Note: the PDK is modified. The flow below ran on IHP SG13G2 with a modified .lib file, in which the cells' delays, pin capacitances and power were randomly rescaled. The results are therefore not those of the original IHP SG13G2. The other PDK files (.lef, .gds, wire RC) are unchanged.

$ cat src/rtl/fetch_pkg.sv
// Shared types and constants for the instruction fetch sequencer.
package fetch_pkg;

    localparam int INST_W = 32;
    localparam int PC_W   = 32;
    localparam logic [PC_W-1:0] PC_STEP      = 32'd4;
    localparam logic [PC_W-1:0] DEF_RESET_PC = 32'h0000_0000;

    typedef struct packed {
        logic [PC_W-1:0]   pc;
        logic [INST_W-1:0] inst;
    } fetch_entry_t;

endpackage

$ cat src/rtl/inst_fetch_ctrl_if.sv
// ROM bus, redirect/halt controls and decode handshake of the fetch sequencer.
interface inst_fetch_ctrl_if;
    import fetch_pkg::*;

    logic [PC_W-1:0]   rom_addr;
    logic [INST_W-1:0] rom_inst;
    logic              redirect_valid;
    logic [PC_W-1:0]   redirect_pc;
    logic              halt;
    logic              out_valid;
    logic              out_ready;
    logic [INST_W-1:0] out_inst;
    logic [PC_W-1:0]   out_pc;

    modport master (
        output rom_addr, out_valid, out_inst, out_pc,
        input  rom_inst, redirect_valid, redirect_pc, halt, out_ready
    );

    modport slave (
        input  rom_addr, out_valid, out_inst, out_pc,
        output rom_inst, redirect_valid, redirect_pc, halt, out_ready
    );

endinterface

$ cat src/rtl/fetch_fifo.sv
// DEPTH-entry FIFO of {pc, inst} with synchronous flush and occupancy count.
module fetch_fifo
    import fetch_pkg::*;
#(
    parameter int DEPTH = 4
) (
    input  logic                   clk,
    input  logic                   rst_n,
    input  logic                   flush,
    input  logic                   push,
    input  fetch_entry_t           din,
    input  logic                   pop,
    output fetch_entry_t           dout,
    output logic                   valid,
    output logic [$clog2(DEPTH):0] occ
);
    localparam int AW = $clog2(DEPTH);
    localparam int CW = AW + 1;

    fetch_entry_t   mem [DEPTH];
    logic [AW-1:0]  wp, rp;

    always_ff @(posedge clk or negedge rst_n) begin
        if (!rst_n) begin
            wp  <= '0;
            rp  <= '0;
            occ <= '0;
        end else if (flush) begin
            wp  <= '0;
            rp  <= '0;
            occ <= '0;
        end else begin
            if (push) wp <= wp + 1'b1;
            if (pop)  rp <= rp + 1'b1;
            occ <= occ + CW'(push) - CW'(pop);
        end
    end

    always_ff @(posedge clk) begin
        if (push && !flush) mem[wp] <= din;
    end

    assign dout  = mem[rp];
    assign valid = (occ != '0);

endmodule

$ cat src/rtl/inst_fetch_ctrl.sv
// Fetch sequencer: PC, ROM issue with credit check, optional in-flight tracker.
// Build option: FETCH_ROM_SYNC_EN selects a one-cycle-latency ROM.
module inst_fetch_ctrl
    import fetch_pkg::*;
#(
    parameter logic [PC_W-1:0] RESET_PC = DEF_RESET_PC,
    parameter int              DEPTH    = 4
) (
    input  logic              clk,
    input  logic              rst_n,
    inst_fetch_ctrl_if.master bus
);
    localparam int CW = $clog2(DEPTH) + 1;
    localparam logic [PC_W-1:0] PC_INIT = {RESET_PC[PC_W-1:2], 2'b00};

    logic [PC_W-1:0] pc;
    logic [CW-1:0]   occ;
    logic            inflight, issue, push, pop, head_vld;
    fetch_entry_t    push_entry, head;

    // Credits use the registered occupancy, so a pop never frees a slot for the same cycle.
    assign pop   = head_vld && bus.out_ready;
    assign issue = !bus.halt && !bus.redirect_valid && ((occ + CW'(inflight)) < CW'(DEPTH));

    always_ff @(posedge clk or negedge rst_n) begin
        if (!rst_n)                  pc <= PC_INIT;
        else if (bus.redirect_valid) pc <= {bus.redirect_pc[PC_W-1:2], 2'b00};
        else if (issue)              pc <= pc + PC_STEP;
    end

`ifdef FETCH_ROM_SYNC_EN
    logic            trk_vld, trk_killed;
    logic [PC_W-1:0] trk_pc;

    always_ff @(posedge clk or negedge rst_n) begin
        if (!rst_n) begin
            trk_vld    <= 1'b0;
            trk_killed <= 1'b0;
            trk_pc     <= '0;
        end else begin
            trk_vld    <= issue;
            trk_pc     <= pc;
            trk_killed <= bus.redirect_valid;
        end
    end

    assign inflight   = trk_vld;
    assign push       = trk_vld && !trk_killed && !bus.redirect_valid;
    assign push_entry = '{pc: trk_pc, inst: bus.rom_inst};
`else
    assign inflight   = 1'b0;
    assign push       = issue;
    assign push_entry = '{pc: pc, inst: bus.rom_inst};
`endif

    fetch_fifo #(.DEPTH(DEPTH)) u_fifo (
        .clk   (clk),
        .rst_n (rst_n),
        .flush (bus.redirect_valid),
        .push  (push),
        .din   (push_entry),
        .pop   (pop),
        .dout  (head),
        .valid (head_vld),
        .occ   (occ)
    );

    // Outputs read as zero while empty so stale storage never shows through.
    assign bus.rom_addr  = pc;
    assign bus.out_valid = head_vld;
    assign bus.out_inst  = head_vld ? head.inst : '0;
    assign bus.out_pc    = head_vld ? head.pc : '0;

endmodule

$ cat src/flat_wrapper.sv
// flat-port wrapper written by rule: the top's interface ports become plain ports
module inst_fetch_ctrl_flat import fetch_pkg::*;
#(
    parameter logic [PC_W-1:0] RESET_PC = DEF_RESET_PC,
    parameter int              DEPTH    = 4
)
  (clk, rst_n, bus_rom_addr, bus_out_valid, bus_out_inst, bus_out_pc, bus_rom_inst, bus_redirect_valid, bus_redirect_pc, bus_halt, bus_out_ready);
  inst_fetch_ctrl_if bus_i ();
  input  logic clk;
  input  logic rst_n;
  output wire logic [$bits(bus_i.rom_addr)-1:0] bus_rom_addr;
  output wire logic [$bits(bus_i.out_valid)-1:0] bus_out_valid;
  output wire logic [$bits(bus_i.out_inst)-1:0] bus_out_inst;
  output wire logic [$bits(bus_i.out_pc)-1:0] bus_out_pc;
  input wire logic [$bits(bus_i.rom_inst)-1:0] bus_rom_inst;
  input wire logic [$bits(bus_i.redirect_valid)-1:0] bus_redirect_valid;
  input wire logic [$bits(bus_i.redirect_pc)-1:0] bus_redirect_pc;
  input wire logic [$bits(bus_i.halt)-1:0] bus_halt;
  input wire logic [$bits(bus_i.out_ready)-1:0] bus_out_ready;
  assign bus_rom_addr = bus_i.rom_addr;
  assign bus_out_valid = bus_i.out_valid;
  assign bus_out_inst = bus_i.out_inst;
  assign bus_out_pc = bus_i.out_pc;
  assign bus_i.rom_inst = bus_rom_inst;
  assign bus_i.redirect_valid = bus_redirect_valid;
  assign bus_i.redirect_pc = bus_redirect_pc;
  assign bus_i.halt = bus_halt;
  assign bus_i.out_ready = bus_out_ready;
  inst_fetch_ctrl #(.RESET_PC(RESET_PC), .DEPTH(DEPTH)) u_core (.clk(clk), .rst_n(rst_n), .bus(bus_i));
endmodule
$ cat config.mk
export PLATFORM = ihp-sg13g2
export DESIGN_NAME = inst_fetch_ctrl_flat
export DESIGN_NICKNAME = d
export VERILOG_FILES = /design/src/rtl/fetch_pkg.sv /design/src/rtl/inst_fetch_ctrl_if.sv /design/src/rtl/fetch_fifo.sv /design/src/rtl/inst_fetch_ctrl.sv /design/src/flat_wrapper.sv
export SDC_FILE = /design/constraint.sdc
export NUM_CORES = 1
export LEC_CHECK = 0
export BUFFER_PORTS_ARGS = -buffer_cell sg13g2_buf_2
export CORE_MARGIN = 20
export CORE_UTILIZATION = 35
export DETAILED_ROUTE_END_ITERATION = 16
export GPL_TIMING_DRIVEN = 1
export LIB_FILES = /design/modified/sg13g2_stdcell_typ_1p20V_25C.lib
export PLACE_DENSITY = 0.54
export SLEW_MARGIN = 20
export SYNTH_ARGS = -nofsm -noshare
export SYNTH_HDL_FRONTEND = slang
export SYNTH_SLANG_ARGS = --single-unit
$ cat constraint.sdc
create_clock -name clk -period 2.7 [get_ports clk]
set_input_delay 0.27 -clock clk [delete_from_list [all_inputs] [get_ports clk]]
set_output_delay 0.27 -clock clk [all_outputs]
set_load 0.02 [all_outputs]
$ cat ihp-sg13g2_excerpts/config.mk
# Excerpt of ihp-sg13g2/config.mk
# The design's config.mk overrides what is set with ?=.
export DONT_USE_CELLS += \
sg13g2_lgcp_1 \
sg13g2_sighold \
sg13g2_slgcp_1 \
sg13g2_dfrbp_2
export IO_PLACER_V ?= Metal2
export IO_PLACER_H ?= Metal3
export MIN_ROUTING_LAYER    ?= Metal2
export MAX_ROUTING_LAYER    ?= Metal5
$ cat ihp-sg13g2_excerpts/tech.lef
# Excerpt of ihp-sg13g2/lef/sg13g2_tech.lef
LAYER Metal1
  TYPE ROUTING ;
  DIRECTION HORIZONTAL ;
  PITCH 0.42 ;
  WIDTH 0.16 ;
END Metal1
LAYER Metal2
  TYPE ROUTING ;
  DIRECTION VERTICAL ;
  PITCH 0.48 ;
  WIDTH 0.20 ;
END Metal2
LAYER Metal3
  TYPE ROUTING ;
  DIRECTION HORIZONTAL ;
  PITCH 0.42 ;
  WIDTH 0.20 ;
END Metal3
LAYER Metal4
  TYPE ROUTING ;
  DIRECTION VERTICAL ;
  PITCH 0.48 ;
  WIDTH 0.20 ;
END Metal4
LAYER Metal5
  TYPE ROUTING ;
  DIRECTION HORIZONTAL ;
  PITCH 0.42 ;
  WIDTH 0.20 ;
END Metal5
# Excerpt of ihp-sg13g2/lef/sg13g2_stdcell.lef
SITE CoreSite
  CLASS CORE ;
  SIZE 0.48 BY 3.78 ;
END CoreSite
$ cat ihp-sg13g2_excerpts/setRC.tcl
# Excerpt of ihp-sg13g2/setRC.tcl
# kohm/um and pF/um, for estimates until the routed wires are extracted.
set_layer_rc -layer Metal2 -resistance 2.53519E-03 -capacitance 1.69121E-04
set_layer_rc -layer Metal3 -resistance 1.54329E-03 -capacitance 1.82832E-04
set_layer_rc -layer Metal4 -resistance 6.31424E-04 -capacitance 1.66454E-04
set_layer_rc -layer Metal5 -resistance 6.84051E-04 -capacitance 8.57431E-05
set_wire_rc -signal -resistance 2.07259E-03 -capacitance 1.73072E-04
set_wire_rc -clock -resistance 2.48603E-03 -capacitance 1.44812E-04
$ cat ihp-sg13g2_excerpts/modified/cells.lib
/* modified .lib (not the original values) */
/* An excerpt, not the whole library; the values are the modified ones that the flow read. Cells:
   for some kinds of gate, the type with the most instances after synthesis. Some cells of the worst
   setup path after synthesis are included. Some of that path's arcs have their delay table, with
   only the index points near the path's slews and loads. Where several tables fit an arc's edges,
   the slowest sets its delay; tables that set no delay on this path are left out. The other tables
   are samples, cut to their first index points. Other cells, attributes and tables are omitted. */
/* /design/modified/sg13g2_stdcell_typ_1p20V_25C.lib (modified) */
library (sg13g2_stdcell_typ_1p20V_25C) {
  delay_model : table_lookup;
  capacitive_load_unit (1,pf);
  leakage_power_unit : "1pW";
  time_unit : "1ns";
  voltage_unit : "1V";
  nom_voltage : 1.2;
  power_lut_template (POWER_7x7ds1) {
    variable_1 : input_transition_time;
    variable_2 : total_output_net_capacitance;
  }
  lu_table_template (TIMING_DELAY_7x7ds1) {
    variable_1 : input_net_transition;
    variable_2 : total_output_net_capacitance;
  }
  power_lut_template (passive_POWER_7x1ds1) {
    variable_1 : input_transition_time;
  }
  cell (sg13g2_a21oi_1) {
    area : 9.072;
    cell_leakage_power : 51.5147;
    pin (Y) {
      direction : "output";
      function : "!((A1*A2)+B1)";
      timing () {
        related_pin : "A1";
        timing_sense : negative_unate;
        timing_type : combinational;
        cell_rise (TIMING_DELAY_7x7ds1) {
          index_1 ("0.0186, 0.0966, 0.174");
          index_2 ("0.001, 0.0234, 0.039");
          values ( \
            "0.0478484, 0.182277, 0.274111", \
            "0.0741008, 0.215385, 0.307651", \
            "0.0884713, 0.243221, 0.336661" \
          );
        }
      }
    }
    pin (A1) {
      direction : "input";
      capacitance : 0.00262211;
    }
    pin (A2) {
      direction : "input";
      capacitance : 0.00265306;
    }
    pin (B1) {
      direction : "input";
      capacitance : 0.00250411;
    }
  }
  cell (sg13g2_and2_1) {
    area : 9.072;
    cell_leakage_power : 59.1723;
    pin (X) {
      direction : "output";
      function : "(A*B)";
      timing () {
        related_pin : "B";
        timing_sense : positive_unate;
        timing_type : combinational;
        cell_fall (TIMING_DELAY_7x7ds1) {
          index_1 ("0.0186, 0.0966");
          index_2 ("0.001, 0.0234");
          values ( \
            "0.0522281, 0.10027", \
            "0.082761, 0.131764" \
          );
        }
      }
      internal_power () {
        related_pin : "B";
        rise_power (POWER_7x7ds1) {
          index_1 ("0.0186, 0.0966");
          index_2 ("0.001, 0.0234");
          values ( \
            "0.00611864, 0.00643377", \
            "0.0059256, 0.0062077" \
          );
        }
      }
    }
    pin (A) {
      direction : "input";
      capacitance : 0.00177979;
    }
    pin (B) {
      direction : "input";
      capacitance : 0.00177528;
    }
  }
  cell (sg13g2_buf_1) {
    area : 7.2576;
    cell_leakage_power : 62.8807;
    pin (X) {
      direction : "output";
      function : "A";
    }
    pin (A) {
      direction : "input";
      capacitance : 0.00167491;
    }
  }
  cell (sg13g2_buf_2) {
    area : 9.072;
    pin (X) {
      direction : "output";
      function : "A";
      timing () {
        related_pin : "A";
        timing_sense : positive_unate;
        timing_type : combinational;
        cell_rise (TIMING_DELAY_7x7ds1) {
          index_1 ("0.0186, 0.0966");
          index_2 ("0.001, 0.0468, 0.078, 0.1296");
          values ( \
            "0.0431726, 0.0971755, 0.130875, 0.186277", \
            "0.0720015, 0.126837, 0.160499, 0.215863" \
          );
        }
      }
    }
    pin (A) {
      direction : "input";
      capacitance : 0.00193825;
    }
  }
  cell (sg13g2_dfrbpq_1) {
    area : 48.9888;
    cell_leakage_power : 234.837;
    pin (Q) {
      direction : "output";
      function : "IQ";
      timing () {
        related_pin : "CLK";
        timing_sense : non_unate;
        timing_type : rising_edge;
        cell_rise (TIMING_DELAY_7x7ds1) {
          index_1 ("0.0186, 0.0966");
          index_2 ("0.001, 0.0234");
          values ( \
            "0.142244, 0.201616", \
            "0.176434, 0.236329" \
          );
        }
      }
    }
    pin (CLK) {
      direction : "input";
      capacitance : 0.00252041;
      internal_power () {
        rise_power (passive_POWER_7x1ds1) {
          index_1 ("0.0186, 0.0966, 0.174");
          values ( \
            "0.00950025, 0.00916803, 0.00919073" \
          );
        }
      }
    }
    pin (D) {
      direction : "input";
      capacitance : 0.00129185;
    }
    pin (RESET_B) {
      direction : "input";
      capacitance : 0.00462886;
    }
    ff (IQ,IQN) {
      clear : "RESET_B'";
      clocked_on : "CLK";
      next_state : "D";
    }
  }
  cell (sg13g2_inv_1) {
    area : 5.4432;
    cell_leakage_power : 26.4613;
    pin (Y) {
      direction : "output";
      function : "!(A)";
      timing () {
        related_pin : "A";
        timing_sense : negative_unate;
        timing_type : combinational;
        cell_rise (TIMING_DELAY_7x7ds1) {
          index_1 ("0.0186, 0.0966, 0.174");
          index_2 ("0.001, 0.0234, 0.039");
          values ( \
            "0.0127501, 0.0526361, 0.0794449", \
            "0.0246967, 0.078975, 0.106852", \
            "0.0306648, 0.0998386, 0.130967" \
          );
        }
      }
    }
    pin (A) {
      direction : "input";
      capacitance : 0.00272408;
    }
  }
  cell (sg13g2_mux2_1) {
    area : 18.144;
    cell_leakage_power : 214.315;
    pin (X) {
      direction : "output";
      function : "(!S*A0)+(S*A1)";
      internal_power () {
        related_pin : "S";
        rise_power (POWER_7x7ds1) {
          index_1 ("0.0186, 0.0966");
          index_2 ("0.001, 0.0234");
          values ( \
            "0.00635374, 0.00662016", \
            "0.0062898, 0.00654271" \
          );
        }
      }
    }
    pin (A0) {
      direction : "input";
      capacitance : 0.00194638;
    }
    pin (A1) {
      direction : "input";
      capacitance : 0.00201923;
    }
    pin (S) {
      direction : "input";
      capacitance : 0.00353522;
    }
  }
  cell (sg13g2_mux4_1) {
    area : 38.1024;
    pin (X) {
      direction : "output";
      function : "(A0*(!S0*!S1))+(A1*(S0*!S1))+(A2*(!S0*S1))+(A3*(S0*S1))";
      timing () {
        related_pin : "S0";
        timing_sense : negative_unate;
        timing_type : combinational;
        when : "(A2 * !A3 * S1)";
        cell_fall (TIMING_DELAY_7x7ds1) {
          index_1 ("0.0966, 0.174, 0.3294");
          index_2 ("0.001, 0.0234");
          values ( \
            "0.255527, 0.343602", \
            "0.283057, 0.371036", \
            "0.323564, 0.411335" \
          );
        }
      }
    }
    pin (A0) {
      direction : "input";
      capacitance : 0.00194768;
    }
    pin (A1) {
      direction : "input";
      capacitance : 0.00193182;
    }
    pin (A2) {
      direction : "input";
      capacitance : 0.00194674;
    }
    pin (A3) {
      direction : "input";
      capacitance : 0.00198997;
    }
    pin (S0) {
      direction : "input";
      capacitance : 0.00577415;
    }
    pin (S1) {
      direction : "input";
      capacitance : 0.00351263;
    }
  }
  cell (sg13g2_nand2_1) {
    area : 7.2576;
    cell_leakage_power : 34.1232;
    pin (Y) {
      direction : "output";
      function : "!(A*B)";
      timing () {
        related_pin : "A";
        timing_sense : negative_unate;
        timing_type : combinational;
        cell_rise (TIMING_DELAY_7x7ds1) {
          index_1 ("0.0186, 0.0966, 0.174");
          index_2 ("0.001, 0.0234, 0.039");
          values ( \
            "0.0172657, 0.0660138, 0.098873", \
            "0.0332163, 0.0984299, 0.132461", \
            "0.0411763, 0.124114, 0.16221" \
          );
        }
      }
    }
    pin (A) {
      direction : "input";
      capacitance : 0.00213559;
    }
    pin (B) {
      direction : "input";
      capacitance : 0.00220381;
    }
  }
  cell (sg13g2_nor2_1) {
    area : 7.2576;
    cell_leakage_power : 44.7787;
    pin (Y) {
      direction : "output";
      function : "!(A+B)";
      timing () {
        related_pin : "A";
        timing_sense : negative_unate;
        timing_type : combinational;
        cell_rise (TIMING_DELAY_7x7ds1) {
          index_1 ("0.0186, 0.0966, 0.174");
          index_2 ("0.001, 0.0234, 0.039");
          values ( \
            "0.0310414, 0.127959, 0.194395", \
            "0.0485518, 0.15099, 0.21765", \
            "0.0580663, 0.171085, 0.238595" \
          );
        }
      }
    }
    pin (A) {
      direction : "input";
      capacitance : 0.00218929;
    }
    pin (B) {
      direction : "input";
      capacitance : 0.00210172;
    }
  }
  cell (sg13g2_o21ai_1) {
    area : 9.072;
    cell_leakage_power : 110.177;
    pin (Y) {
      direction : "output";
      function : "!((A1+A2)*B1)";
      timing () {
        related_pin : "A1";
        timing_sense : negative_unate;
        timing_type : combinational;
        cell_rise (TIMING_DELAY_7x7ds1) {
          index_1 ("0.0186, 0.0966");
          index_2 ("0.001, 0.0234, 0.039");
          values ( \
            "0.0554784, 0.18561, 0.274717", \
            "0.0791391, 0.212507, 0.301848" \
          );
        }
      }
    }
    pin (A1) {
      direction : "input";
      capacitance : 0.00262981;
    }
    pin (A2) {
      direction : "input";
      capacitance : 0.00260567;
    }
    pin (B1) {
      direction : "input";
      capacitance : 0.00250351;
    }
  }
  cell (sg13g2_or3_1) {
    area : 12.7008;
    cell_leakage_power : 53.6461;
    pin (X) {
      direction : "output";
      function : "(A+B+C)";
      timing () {
        related_pin : "A";
        timing_sense : positive_unate;
        timing_type : combinational;
        cell_rise (TIMING_DELAY_7x7ds1) {
          index_1 ("0.0186, 0.0966");
          index_2 ("0.001, 0.0234");
          values ( \
            "0.0484173, 0.0991478", \
            "0.0790815, 0.130108" \
          );
        }
      }
    }
    pin (A) {
      direction : "input";
      capacitance : 0.00207538;
    }
    pin (B) {
      direction : "input";
      capacitance : 0.0020221;
    }
    pin (C) {
      direction : "input";
      capacitance : 0.00192246;
    }
  }
  cell (sg13g2_tiehi) {
    area : 7.2576;
    cell_leakage_power : 45.8722;
    pin (L_HI) {
      direction : "output";
      function : "1";
    }
  }
  cell (sg13g2_xor2_1) {
    area : 14.5152;
    cell_leakage_power : 110.89;
    pin (X) {
      direction : "output";
      function : "(A^B)";
      timing () {
        related_pin : "A";
        timing_sense : non_unate;
        timing_type : combinational;
        cell_rise (TIMING_DELAY_7x7ds1) {
          index_1 ("0.0186, 0.0966, 0.174");
          index_2 ("0.001, 0.0234, 0.039");
          values ( \
            "0.0540281, 0.175414, 0.25855", \
            "0.0803524, 0.205866, 0.289273", \
            "0.096462, 0.2315, 0.315605" \
          );
        }
      }
    }
    pin (A) {
      direction : "input";
      capacitance : 0.00396424;
    }
    pin (B) {
      direction : "input";
      capacitance : 0.00354357;
    }
  }
}
Results with the modified .lib:
Cells and area after synthesis, for the excerpt's cell types
Cells by type
  dfrbpq_1: count 285, area 13961.8 um^2
  mux2_1: count 248, area 4499.7 um^2
  and2_1: count 69, area 626.0 um^2
  mux4_1: count 62, area 2362.3 um^2
  buf_1: count 41, area 297.6 um^2
  nand2_1: count 41, area 297.6 um^2
  o21ai_1: count 32, area 290.3 um^2
  buf_2: count 25, area 226.8 um^2
  xor2_1: count 24, area 348.4 um^2
  nor2_1: count 10, area 72.6 um^2
  a21oi_1: count 5, area 45.4 um^2
  inv_1: count 3, area 16.3 um^2
  or3_1: count 1, area 12.7 um^2
  tiehi: count 1, area 7.3 um^2
  types not in the excerpt (18): count 95, area 1288.2 um^2
  all cells: count 942, area 24352.8 um^2

Slew, load and delay along the worst setup path after synthesis
Ideal clock, no wire load.
Launch
  kind: reg-to-output
  clock arrival at the launching flip-flop: 0.0000 ns
Arcs
  dfrbpq_1: pins CLK -> Q, transitions rise -> rise, input transition 0.0000 ns, fanout 1, load capacitance 0.0020 pF, arc delay 0.1367 ns, output arrival 0.1367 ns
  buf_2: pins A -> X, transitions rise -> rise, input transition 0.0190 ns, fanout 10, load capacitance 0.0394 pF, arc delay 0.0885 ns, output arrival 0.2252 ns
  buf_2: pins A -> X, transitions rise -> rise, input transition 0.0690 ns, fanout 10, load capacitance 0.0688 pF, arc delay 0.1401 ns, output arrival 0.3653 ns
  mux4_1: pins S0 -> X, transitions rise -> fall, input transition 0.1145 ns, fanout 1, load capacitance 0.0017 pF, arc delay 0.2648 ns, output arrival 0.6301 ns
  and2_1: pins B -> X, transitions fall -> fall, input transition 0.0384 ns, fanout 1, load capacitance 0.0200 pF, arc delay 0.1009 ns, output arrival 0.7310 ns
At the end point
  arrival: 0.7310 ns
  required time: 2.4300 ns
  path slack: 1.6990 ns

Results with the modified .lib:
==> run metrics <==
final std cells w/o fill approximately 1400; post-synth top area share a little under three fifths; antenna violations before repair 0; synthesized area ~24000 sq um; Mean Syn Cell Area roughly 26 sq um; R2R cell count 6; HPWL after detailed placement 33800 um; Yosys top cell by area dfrbpq_1; IO Count around 170; launch point of the worst path u_core.u_fifo.rp[0]; first-pass GRT wire length 67800 um; CP required around 2400 ps; max-fanout violation count 0; static leakage 2030 nW; CTS root buf buf_8; GP Congestion about 0.52; crit-path max cell delay 340 ps; Post-CTS Hold Buffers 0; clk slew on worst S/H paths about 20 ps; CTS tree done; Max Root-Sink Buffers 3; Core Region between 60000 and 70000 sq um; DR vias/cell around 5.6; Synth Register Bits roughly 290; Filler Cell Count approximately 4000; register area ~14000 sq um; Residual DRC 0; critical path's slowest cell mux4_1; starting density of the core 35.4%; Multi-input gate area about 9200 sq um; H-tree depth 3; number of gates resized after CTS 0; sequential element share of the synthesized area 57.3%; Worst-Margin Slew 427 ps; postcts setup bufs 0; crit path cell chain buf_2 -> buf_1 -> buf_1 -> mux4_1 -> and2_1 -> buf_2; sum of negative setup slack 0 ps; final setup violating endpoints 0; 1st-pass router iterations 4; Area growth, synth to finish 20.0%; final core utilization between 40% and 50%; DRT iter0 DRCs ~270; pwr/cell area 351 nW/um^2; IO buf count between 150 and 200; share of cells above drive strength 1 between 10% and 20%; Worst slew margin between 80% and 90%; status finished, final reports clean; most frequent cells in the layout dfrbpq_1, mux2_1, tiehi; Hold Path Class input port to flip-flop; Diodes inserted 0; vias around 7900; worst clock skew 6.31 ps; Max rail drop VDD 5.82 mV; CTS buffer count 45; # nets final about 1500; via count of the first global-routing pass 9000; commonest non-fill, non-tap cell in the layout dfrbpq_1; worst-path fanout max 7; total power slightly above 10 mW; worst setup path class flip-flop to output pin; Hold Path End u_core.bus.rom_addr[15]; final wirelength ~45000 um; final worst slack a little over 900 ps; DIE HEIGHT 304 um; WL/cell ~32 um; Antenna Nets Post-Route 0; Critical R2R Launch u_core.bus.rom_addr[6]; Ys Warns 1; Die W 304 um; die area roughly 92000 sq um; Tcrit/Tclk final about 66%; Post-Syn Instances around 940; Overall Global Routing Usage 6.33%; critical path endpoint category output pin; maximum clock frequency roughly 560 MHz; Cell Rows between 60 and 70; max cap viols 0; total gr overflow 0; cell count after placement between 1000 and 1500; TAP cells 0; clk sink count roughly 290; Worst R2R End u_core.bus.rom_addr[15]; Final Max Slew Viols 0; Crit path arrival time between 1500 and 2000 ps; r2r setup slk roughly 1300 ps; Skew-Pair Late Insertion Delay around 210 ps; synth top area cells dfrbpq_1, mux2_1, mux4_1, and2_1, buf_4; Tmin final between 1500 and 2000 ps; setup repair after global routing missed its margin false; Worst setup SP type flip-flop; WHS Path Cells 3; Fin. Hold Viols 0; Synth cell types 32; dpl ws 1070 ps; Min-Delay Startpoint bus_redirect_pc[15]; largest net degree at the start of global routing 9
-- layer usage --
| layer | track usage (%) | up-vias | wire length (um) |
|---|---|---|---|
| Metal1 | - | 4291 | - |
| Metal2 | 14.9 | 3549 | 23500 |
| Metal3 | 10.8 | 41 | 20800 |
| Metal4 | 0 | 0 | 286 |
| Metal5 | 0 | - | 0 |
-- cell type report --
type,count,area share [%]
flip-flops and latches,285,47.8
multi-input cells,551,31.6
repair buffers,254,7.30
clock buffers,50,7.01
tie cells,252,6.26
inverters,3,0.0559
-- sequential cells by signal (all words and copies together), names as in the netlist --
name	cells
u_core.u_fifo.wp	2
u_core.u_fifo.occ	3
u_core.bus.rom_addr	30
u_core.u_fifo.rp	2
u_core.u_fifo.mem	248
-- per-stage QoR --
step / hold WS, ps / instance area [sq um]
6_report: 192 / 29200
5_1_grt: 165 / 29200
4_1_cts: 163 / 29200
3_5_place_dp: 233 / 27200
3_3_place_gp: 227 / 27200
2_1_floorplan: 220 / 26200
-- synth_stat cells --
| cell | instances |
|---|---|
| tielo | 1 |
| nor3_2 | 1 |
| mux4_1 | 62 |
| nor4_2 | 2 |
| nor4_1 | 2 |
| and2_1 | 69 |
| nand2_1 | 41 |
| nand4_1 | 15 |
| nand2b_1 | 2 |
| a221oi_1 | 1 |
| xnor2_1 | 9 |
| or2_1 | 1 |
| xor2_1 | 24 |
| inv_1 | 3 |
| a21oi_1 | 5 |
| nor2_2 | 1 |
| o21ai_1 | 32 |
| tiehi | 1 |
| buf_8 | 10 |
| buf_1 | 41 |
| nand3b_1 | 2 |
| buf_2 | 25 |
| or3_1 | 1 |
| buf_4 | 25 |
| nor2_1 | 10 |
| nor3_1 | 2 |
| mux2_1 | 248 |
| dfrbpq_1 | 285 |
| a22oi_1 | 1 |
| nand3_1 | 9 |
| and3_1 | 5 |
| nor2b_1 | 6 |
-- worst max-delay path, delay by kind of cell (launching register included) --
family / cells / cell delay, ps
flip-flops: 1 / 280
buffers and inverters: 4 / 600
multiplexers: 1 / 340
AND/OR/NAND/NOR: 1 / 80
-- worst max-delay path by stage --
stage,endpoint,slack (ps),cells past startpoint
after CTS,bus_out_pc[26],840,6
final,bus_out_pc[26],910,6
after floorplan,bus_out_inst[10],1700,4
after detailed placement,bus_out_pc[26],1070,6
after global routing,bus_out_pc[26],770,6
after global placement,bus_out_pc[26],1100,6
-- cell families after synthesis --
| group | after synthesis | synth area share [%] |
|---|---|---|
| mux | 310 | 28.2 |
| simple gates | 169 | 6.30 |
| compound gates | 39 | 1.48 |
| other cells | 2 | 0.0596 |
| buf+inv | 104 | 4.68 |
| xor+xnor | 33 | 1.97 |
| flops | 285 | 57.3 |
-- power by group --
group / switching, mW / internal, mW
logic: 0.539 / 0.679
clock network: 1.12 / 1.38
registers: 0.320 / 6.22
Note: power is estimated with default switching activity, not from simulation.
